$ cat config.mk
export PLATFORM = ihp-sg13g2
export DESIGN_NAME = rob_core
export DESIGN_NICKNAME = d
export VERILOG_FILES = /design/src/rtl/rob_core_pkg.sv /design/src/rtl/rob_core_ptr.sv /design/src/rtl/rob_core.sv
export SDC_FILE = /design/constraint.sdc
export NUM_CORES = 2
export LEC_CHECK = 0
export BUFFER_PORTS_ARGS = -buffer_cell sg13g2_buf_2
export CELL_PAD_IN_SITES_DETAIL_PLACEMENT = 0
export CELL_PAD_IN_SITES_GLOBAL_PLACEMENT = 1
export CORE_ASPECT_RATIO = 1.25
export CORE_MARGIN = 25
export CORE_UTILIZATION = 45
export CTS_CLUSTER_SIZE = 6
export DETAILED_ROUTE_END_ITERATION = 16
export GPL_ROUTABILITY_DRIVEN = 0
export GPL_TIMING_DRIVEN = 0
export PLACE_DENSITY_LB_ADDON = 0.1
export SLEW_MARGIN = 20
export SYNTH_ARGS = -nofsm -noshare
export SYNTH_HDL_FRONTEND = slang
export SYNTH_HIERARCHICAL = 1
export SYNTH_SLANG_ARGS = --single-unit
$ cat constraint.sdc
create_clock -name clk -period 2.3 [get_ports clk]
set_input_delay 0.23 -clock clk [delete_from_list [all_inputs] [get_ports clk]]
set_output_delay 0.23 -clock clk [all_outputs]
set_load 0.02 [all_outputs]
$ cat src/rtl/rob_core_pkg.sv
// Shared types and constants for the reorder buffer core.
// Used by rob_core (top) and rob_ptr (wrap-bit pointer).
package rob_core_pkg;

    // Tag width for the default 16-entry ROB.
    localparam int ROB_SIZE_BITS = 4;
    localparam int RD_W          = 6;
    localparam int PC_W          = 32;
    localparam int LANES         = 2;

    // One ROB slot: status bits plus the payload handed back at retire.
    typedef struct packed {
        logic            valid;
        logic            done;
        logic [RD_W-1:0] rd;
        logic [RD_W-1:0] rd_old;
        logic [PC_W-1:0] pc;
    } robEntry;

    // Payload presented by one dispatch lane.
    typedef struct packed {
        logic [RD_W-1:0] rd;
        logic [RD_W-1:0] rd_old;
        logic [PC_W-1:0] pc;
    } disp_lane_t;

    // Fields presented by one retire lane.
    typedef struct packed {
        logic            valid;
        logic [RD_W-1:0] rd;
        logic [RD_W-1:0] rd_old;
        logic [PC_W-1:0] pc;
    } ret_lane_t;

    // Number of set bits in a two-lane mask (0, 1 or 2).
    function automatic logic [1:0] pop2(input logic [1:0] v);
        return {v[1] & v[0], v[1] ^ v[0]};
    endfunction

endpackage

$ cat src/rtl/rob_core_ptr.sv
// rob_ptr: head/tail pointer with one extra wrap bit.
// Advances by 0, 1 or 2 per cycle; the MSB toggles on every pass
// through the ring so equal indices can be told apart as full/empty.
module rob_ptr
    import rob_core_pkg::*;
#(
    parameter int TAG_W = ROB_SIZE_BITS
) (
    input  logic             clk,
    input  logic             rst_n,
    input  logic             i_clr,
    input  logic [1:0]       i_inc,
    output logic [TAG_W:0]   o_ptr
);

    logic [TAG_W:0] r_ptr;

    // Pointer register; ring size is a power of two so plain addition wraps.
    always_ff @(posedge clk) begin
        if (!rst_n || i_clr) r_ptr <= '0;
        else                 r_ptr <= r_ptr + (TAG_W+1)'(i_inc);
    end

    assign o_ptr = r_ptr;

endmodule

$ cat src/rtl/rob_core.sv
// rob_core: two-wide dispatch / two-wide retire reorder buffer.
// Optional feature macro: ROB_FLUSH_EN adds a 'flush' input that empties
// the ROB at the next edge and overrides dispatch, completion and retire.
module rob_core
    import rob_core_pkg::*;
#(
    parameter int DEPTH   = 16,
    parameter int NUM_CPL = 3,
    parameter int TAG_W   = $clog2(DEPTH)
) (
    input  logic                          clk,
    input  logic                          rst_n,
`ifdef ROB_FLUSH_EN
    input  logic                          flush,
`endif
    input  logic [LANES-1:0]              disp_valid,
    input  logic [LANES-1:0][RD_W-1:0]    disp_rd,
    input  logic [LANES-1:0][RD_W-1:0]    disp_rd_old,
    input  logic [LANES-1:0][PC_W-1:0]    disp_pc,
    output logic                          disp_ready,
    output logic [LANES-1:0][TAG_W-1:0]   disp_rob_num,
    input  logic [NUM_CPL-1:0]            cpl_valid,
    input  logic [NUM_CPL-1:0][TAG_W-1:0] cpl_rob_num,
    output logic [LANES-1:0]              ret_valid,
    output logic [LANES-1:0][RD_W-1:0]    ret_rd,
    output logic [LANES-1:0][RD_W-1:0]    ret_rd_old,
    output logic [LANES-1:0][PC_W-1:0]    ret_pc,
    output logic                          full,
    output logic                          empty,
    output logic [TAG_W:0]                count
);

    logic                 w_flush;
    logic [TAG_W:0]       w_head;
    logic [TAG_W:0]       w_tail;
    logic [TAG_W:0]       w_count;
    logic                 w_ready;
    logic [1:0]           w_alloc;
    logic [1:0]           w_ret;
    logic [TAG_W-1:0]     w_h0, w_h1, w_t0, w_t1;
    logic [DEPTH-1:0]     w_cpl_hit;
    robEntry              w_hent [LANES];
    disp_lane_t           w_dl   [LANES];
    ret_lane_t            w_rl   [LANES];

    robEntry              r_ent  [DEPTH];

`ifdef ROB_FLUSH_EN
    assign w_flush = flush;
`else
    assign w_flush = 1'b0;
`endif

    // Pointers: tail moves by the accepted dispatch count, head by retires.
    rob_ptr #(.TAG_W(TAG_W)) u_tail (
        .clk   (clk),
        .rst_n (rst_n),
        .i_clr (w_flush),
        .i_inc (pop2(w_alloc)),
        .o_ptr (w_tail)
    );

    rob_ptr #(.TAG_W(TAG_W)) u_head (
        .clk   (clk),
        .rst_n (rst_n),
        .i_clr (w_flush),
        .i_inc (pop2(w_ret)),
        .o_ptr (w_head)
    );

    // Occupancy comes straight from the wrap-bit pointer difference.
    assign w_count = w_tail - w_head;
    // Two free slots are always required so a dual dispatch never overruns.
    assign w_ready = (w_count <= (TAG_W+1)'(DEPTH - 2));
    assign w_alloc = w_ready ? disp_valid : 2'b00;

    // Slot indices: lane 1 takes tail only when lane 0 is idle.
    assign w_t0 = w_tail[TAG_W-1:0];
    assign w_t1 = w_t0 + TAG_W'(disp_valid[0]);
    assign w_h0 = w_head[TAG_W-1:0];
    assign w_h1 = w_h0 + TAG_W'(1);

    assign w_hent[0] = r_ent[w_h0];
    assign w_hent[1] = r_ent[w_h1];

    // Retire in order: lane 1 only behind a retiring lane 0.
    always_comb begin
        w_ret    = 2'b00;
        w_ret[0] = w_hent[0].valid & w_hent[0].done & ~w_flush;
        w_ret[1] = w_ret[0] & w_hent[1].valid & w_hent[1].done;
    end

    // Completion decode: any port naming a valid entry marks it done.
    always_comb begin
        w_cpl_hit = '0;
        for (int i = 0; i < DEPTH; i++) begin
            for (int p = 0; p < NUM_CPL; p++) begin
                if (cpl_valid[p] && (cpl_rob_num[p] == TAG_W'(i)) && r_ent[i].valid)
                    w_cpl_hit[i] = 1'b1;
            end
        end
    end

    // Unpack dispatch payload per lane.
    always_comb begin
        for (int l = 0; l < LANES; l++) begin
            w_dl[l].rd     = disp_rd[l];
            w_dl[l].rd_old = disp_rd_old[l];
            w_dl[l].pc     = disp_pc[l];
        end
    end

    // Entry state: completion, then retire clear, then allocation.
    // Allocated slots are free by construction so they never collide with
    // retiring ones; payloads are left unreset.
    always_ff @(posedge clk) begin
        if (!rst_n || w_flush) begin
            for (int i = 0; i < DEPTH; i++) begin
                r_ent[i].valid <= 1'b0;
                r_ent[i].done  <= 1'b0;
            end
        end else begin
            for (int i = 0; i < DEPTH; i++) begin
                if (w_cpl_hit[i])
                    r_ent[i].done <= 1'b1;
                if ((w_ret[0] && w_h0 == TAG_W'(i)) || (w_ret[1] && w_h1 == TAG_W'(i))) begin
                    r_ent[i].valid <= 1'b0;
                    r_ent[i].done  <= 1'b0;
                end
                if (w_alloc[0] && w_t0 == TAG_W'(i)) begin
                    r_ent[i].valid  <= 1'b1;
                    r_ent[i].done   <= 1'b0;
                    r_ent[i].rd     <= w_dl[0].rd;
                    r_ent[i].rd_old <= w_dl[0].rd_old;
                    r_ent[i].pc     <= w_dl[0].pc;
                end else if (w_alloc[1] && w_t1 == TAG_W'(i)) begin
                    r_ent[i].valid  <= 1'b1;
                    r_ent[i].done   <= 1'b0;
                    r_ent[i].rd     <= w_dl[1].rd;
                    r_ent[i].rd_old <= w_dl[1].rd_old;
                    r_ent[i].pc     <= w_dl[1].pc;
                end
            end
        end
    end

    // Retire lanes: fields read as zero whenever the strobe is low,
    // including while reset is held.
    always_comb begin
        for (int l = 0; l < LANES; l++) begin
            w_rl[l].valid  = w_ret[l] & rst_n;
            w_rl[l].rd     = w_rl[l].valid ? w_hent[l].rd     : '0;
            w_rl[l].rd_old = w_rl[l].valid ? w_hent[l].rd_old : '0;
            w_rl[l].pc     = w_rl[l].valid ? w_hent[l].pc     : '0;
            ret_valid[l]   = w_rl[l].valid;
            ret_rd[l]      = w_rl[l].rd;
            ret_rd_old[l]  = w_rl[l].rd_old;
            ret_pc[l]      = w_rl[l].pc;
        end
    end

    // Status outputs, held at their idle values while reset is asserted.
    assign disp_ready      = ~rst_n | w_ready;
    assign disp_rob_num[0] = rst_n ? w_t0 : '0;
    assign disp_rob_num[1] = rst_n ? w_t1 : '0;
    assign count           = rst_n ? w_count : '0;
    assign empty           = ~rst_n | (w_count == '0);
    assign full            = rst_n & (w_count == (TAG_W+1)'(DEPTH));

endmodule

After elaboration in Yosys (flattened, before gate mapping)
Memory sizes are Yosys's and may differ from the RTL's. A register that Yosys moved wholly into a read port is not among the register bits.
Index checks and enable logic that the tools add are counted.

storage, ports and cells
  memory bits (writable) = 736
  logic and storage cells = 900
  bits of input ports = 107
  memories = 1
  output and inout bits = 106
  bits in registers = 10

memories
  memory  words  bits a word  rd ports  clocked after memory_dff  write ports  line            source
  r_ent   16     46           18        1                         16           rob_core.sv:46  robEntry r_ent [DEPTH];

operators by class
  equality and inequality tests = 106
  bitwise operators = 173
  $add $sub $neg = 5
  $lt $le $gt $ge = 1
  reduce and logical (&&, ||, !) cells = 184
  muxes and demuxes = 428

operators with widths
  cell                                                 count
  two-way mux 32 bit                                   18
  two-way mux 1 bit                                    369
  equality test 4 bit, second input constant           56
  two-way mux 6 bit                                    36
  OR 1 bit                                             162
  logical AND 1 bit                                    160
  equality test 4 x 3 -> 1 bit, second input constant  28
  equality test 4 x 2 -> 1 bit, second input constant  14
  equality test 4 x 1 -> 1 bit, second input constant  7
  zero test 4 bit                                      7
  logical OR 1 bit                                     16
  two-way mux 4 bit                                    3
  adder 5 x 2 -> 5 bit                                 2
  bitwise AND 1 bit                                    8
  equality test 5 bit, second input constant           1
  <= comparator 5 x 4 -> 1 bit, second input constant  1
  zero test 5 bit                                      1
  two-way mux 5 bit                                    1
  subtractor 5 bit                                     1
  adder 4 x 1 -> 4 bit                                 1
  adder 4 x 1 -> 4 bit, second input constant          1
  two-way mux 2 bit                                    1
  bitwise XOR 1 bit                                    2
  inverter 1 bit                                       1

Logic depth before layout (Yosys ltp)
  depth in word-level cells = 13
  depth in mapped cells = 17
  depth with buffers taken out = 10

Cells and area by module
The synthesis kept the hierarchy.

by module, submodules not included
  module             seq. area each (µm²)  cells each  area each (µm²)  times used
  rob_core           36,055.8              5,938       97,843.4         1
  rob_ptr at u_tail  244.9                 28          479.0            1
  rob_ptr at u_head  244.9                 28          466.3            1

Worst setup path before layout
No wires, ideal clock.

  path kind = register to register
  from = reg u_head.r_ptr[0], in the netlist u_head/o_ptr[0]
  to = reg u_tail.r_ptr[4], in the netlist u_tail/o_ptr[4]
  clock period less this slack = 2,037 ps
  buffers on the path = 8
  path slack = 263 ps
  data required time = 2,178 ps
  arrival time = 1,915 ps
  stages on the path, launching flop included = 18
  setup time = 122 ps
  cells stage by stage = dfrbpq_1 -> buf_4 -> nor2b_2 -> a221oi_1 -> buf_2 -> o21ai_1 -> buf_4 -> a22oi_1 -> buf_2 -> o21ai_1 -> buf_8 -> buf_16 -> buf_16 -> buf_8 -> nor2_1 -> a22oi_1 -> nor3_1 -> mux2_1

on the way
  longest elaborated chain between the ends = 5
  elaborated cells between the ends (all ways) = 6
  classes of those cells = add/sub (2); order compare (1); mux (1); bitwise (2)

ends and longest elaborated chain
  what                                                           line                source
  from (decl)                                                    rob_core_ptr.sv:16  logic [TAG_W:0] r_ptr;
  from (signal assigned)                                         rob_core_ptr.sv:21  else r_ptr <= r_ptr + (TAG_W+1)'(i_inc);
  subtractor 5 bit *                                             rob_core.sv:72      assign w_count = w_tail - w_head;
  <= comparator 5 x 4 -> 1 bit *                                 rob_core.sv:74      assign w_ready = (w_count <= (TAG_W+1)'(DEPTH - 2));
  two-way mux 2 bit *                                            rob_core.sv:75      assign w_alloc = w_ready ? disp_valid : 2'b00;
  bitwise XOR 1 bit / bitwise AND 1 bit (equally long branches)  rob_core_pkg.sv:37  return {v[1] & v[0], v[1] ^ v[0]};
  adder 5 x 2 -> 5 bit *                                         rob_core_ptr.sv:21
  to (signal assigned)                                           rob_core_ptr.sv:21
  to (decl)                                                      rob_core_ptr.sv:16

Mark *: on every way between the ends. The rest lies on a longest branch, timed or not.
A chain may end at the register's enable or synchronous reset.

==> metrics.txt <==
Post-Place Setup Slack -3491 ps; result of the run complete, but fails checks; # fillers 11230; Skew-Pair Late Insertion Delay 440 ps; initial core utilization 45.26%; Crit. End Element output pin; worst slack on hold paths 120.0 ps; peak ir drop on the vdd network 0.01105 V; hold path depth 3; worst reg-to-reg path cell count 18; cell area after layout 132800 sq um; half-perimeter wire length after placement 429700 um; via count of the first global-routing pass 57920; Max Clk Rate 0.3507 GHz; area delta synth->final 34.37%; Die X 469.1 um; cell mode on critical path buf_16; cell type contributing the most total cell area after synthesis dfrbpq_1; flip-flop and latch count after synthesis 746; area of the mapped netlist 98810 sq um; top area cells in the synthesized netlist dfrbpq_1, mux4_1, o21ai_1; overall track demand over capacity in global routing 24.83%; total of max-cap violations 0; final worst path period share 124.0%; time the worst path needs with I/O delays and setup 2851 ps; violations in the final reports fanout limit, setup timing; Final Hold Vio Count 0; number of standard cells in the final layout excluding fillers 8035; floorplan row count 138; count of distinct cell types in the synthesized netlist 38; number of sinks driven by the clock tree 746; critical path required time 2070 ps; height of the chip 573.9 um; antenna violations before repair 9; overall power 40.31 mW; sum of negative setup slack -56830 ps; number of nets with antenna violations after detailed routing 0; Crit. path cell count 13; maximum fanout encountered on the critical timing path 8; # port buffers 158; register area share after synthesis 36.99%; number of H-tree levels 5; WP buf/inv 10; RSZ-0062 raised after global routing true; final setup vio count 362; multi-input gate area in the final layout 51580 sq um; routed via count 66610; CP Class reg2out; drt first pass iters 6; post-detailed-routing wire length 541500 um; DRC Markers 0; fraction of final layout cells with drive strength greater than 1 18.38%; Worst Path Arrival 2620 ps; kind of cell adding the most delay to the critical path buffers and inverters; synthesis warning total 5; final cell utilization of the core 60.81%; residual overflow from global routing 0; Worst Tran Pin Value 584.6 ps; kind of start point of the critical path flop; count of nets after finishing 8136; Yosys top cell area share 36.99%; clock transition time at the flip-flop clock pins of the worst setup and hold paths 20 ps; wire length of the first global-routing pass 678000 um; tap cell instance count 0; largest net degree at the start of global routing 17; number of design-rule violations left by the first detailed-router iteration 10740; Max Transition Viols Final 0; Core ar. 218300 sq um; Cells after Synth 5994; leakage power figure 6566 nW; CTS tree done; class of the tightest hold or removal check in2reg; post-synthesis area per instance 16.48 sq um; number of I/O pins 213; setup clock skew after layout 13.72 ps; Die Outline Area 269200 sq um; library cell used as clock root buffer buf_16; placed instance area 110700 sq um; highest-delay cell along the critical path a221oi_1; worst-case headroom to the max-slew limit 76.69%; max-fanout violation count 3; wire per inst 67.39 um; Final WS setup -551.2 ps; number of buffers created by CTS 174; Cells after DPL 7593; flip-flop and latch area 36560 sq um; Worst path max stage delay 340 ps; Avg Vias per Cell 8.290; cell area power density 303.6 nW/um^2; Max Buffers Root-to-Sink 4; CP Cell Sequence buf_16 -> buf_16 -> buf_2 -> inv_2 -> buf_16 -> buf_8 -> buf_1 -> buf_4 -> o21ai_1 -> a221oi_1 -> inv_1 -> a221oi_1 -> buf_2
-- tightest hold or removal path, stage by stage --
cell and delay [ps]:
buf_2 50, inv_1 110, a22oi_1 100
-- kinds of logic (layout without fill, tap and decap cells) --
kind of cell,count (synthesis),in the layout,share of synthesized area (%)
buf+inv,921,2213,11.35
compound gates,2327,2327,22.62
simple gates,1369,1369,11.55
other cells,4,753,0.02939
xor+xnor,21,21,0.3086
mux,606,606,17.15
flops,746,746,36.99
-- path summary, 6_finish.rpt --
path                   endpoint            start  slack [ps]
hold / removal    r_ent[15][29]      disp_pc[61]         120
setup / recovery     ret_pc[49]  u_head/o_ptr[1]        -550
setup reg to reg  r_ent[15][24]  u_head/o_ptr[2]        -200
hold reg to reg    r_ent[7][33]     r_ent[7][33]         300
-- repair_timing --
action                     4_1_cts  5_1_grt
setup endpoints to repair      836      799
hold endpoints to repair         6        1
setup buffers                  109      162
resized for setup              930      705
hold buffers                     1        1
pin swaps                       36       97
-- synth_stat cells, drive strengths merged --
cell type,instances
o21ai,1062
buf,851
dfrbpq,746
a21oi,651
a22oi,576
nand2,374
nor2,336
mux2,308
mux4,298
nand3,206
nand2b,164
and2,151
inv,70
nor2b,41
nor3,39
a221oi,24
xnor2,18
a21o,14
nor4,13
and3,12
nand4,9
or2,8
or3,6
and4,5
nand3b,5
tiehi,3
xor2,3
tielo,1
-- state kept, by name, summed over array words and instances, names as in the netlist --
signal / count
r_ent: 736
u_head/o_ptr: 5
u_tail/o_ptr: 5
-- where the power goes --
part / switching, mW / total, mW / internal, mW
clock network: 5.36 / 16.6 / 11.2
registers: 0.794 / 20.0 / 19.2
logic: 2.07 / 3.77 / 1.70
total: 8.22 / 40.3 / 32.1
-- routing by layer --
layer / wire length (um) / up-vias / global-route usage [%]
Metal5: 17530 / - / 1.248
Metal2: 185000 / 31540 / 49.81
Metal1: - / 26210 / -
Metal3: 224700 / 7738 / 38.96
Metal4: 114300 / 1129 / 11.26
-- cell usage in the layout, fill, tap and decap left out, types with 14 or more instances in the layout --
master    netlist  final
a21o_1         14     14
a21oi_1       645    617
a21oi_2         6     34
a221oi_1       24     24
a22oi_1       576    576
and2_1        151    137
and2_2          0     14
buf_1         477    833
buf_16         70    411
buf_2         148    349
buf_4          92    223
buf_8          64    324
dfrbpq_1      746    740
inv_1          68     64
mux2_1        308    294
mux2_2          0     14
mux4_1        298    298
nand2_1       374    363
nand2b_1      164    163
nand3_1       206    206
nor2_1        334    298
nor2_2          2     38
nor2b_1        39     25
nor2b_2         2     16
nor3_1         37     22
nor3_2          2     17
o21ai_1      1062   1062
tiehi           3    746
xnor2_1        18     18
-- area by class of cell --
| class | instances | share of cell area, % |
|---|---|---|
| flip-flops and latches | 746 | 27.53 |
| diodes | 4 | 0.01640 |
| clock inverters | 1 | 0.008199 |
| inverters | 70 | 0.3061 |
| repair buffers | 1124 | 12.86 |
| tie cells | 749 | 4.094 |
| plain buffers | 841 | 10.29 |
| clock buffers | 177 | 6.047 |
| multi-input cells | 4323 | 38.85 |
No activity file was read; power rests on OpenSTA's default activity.
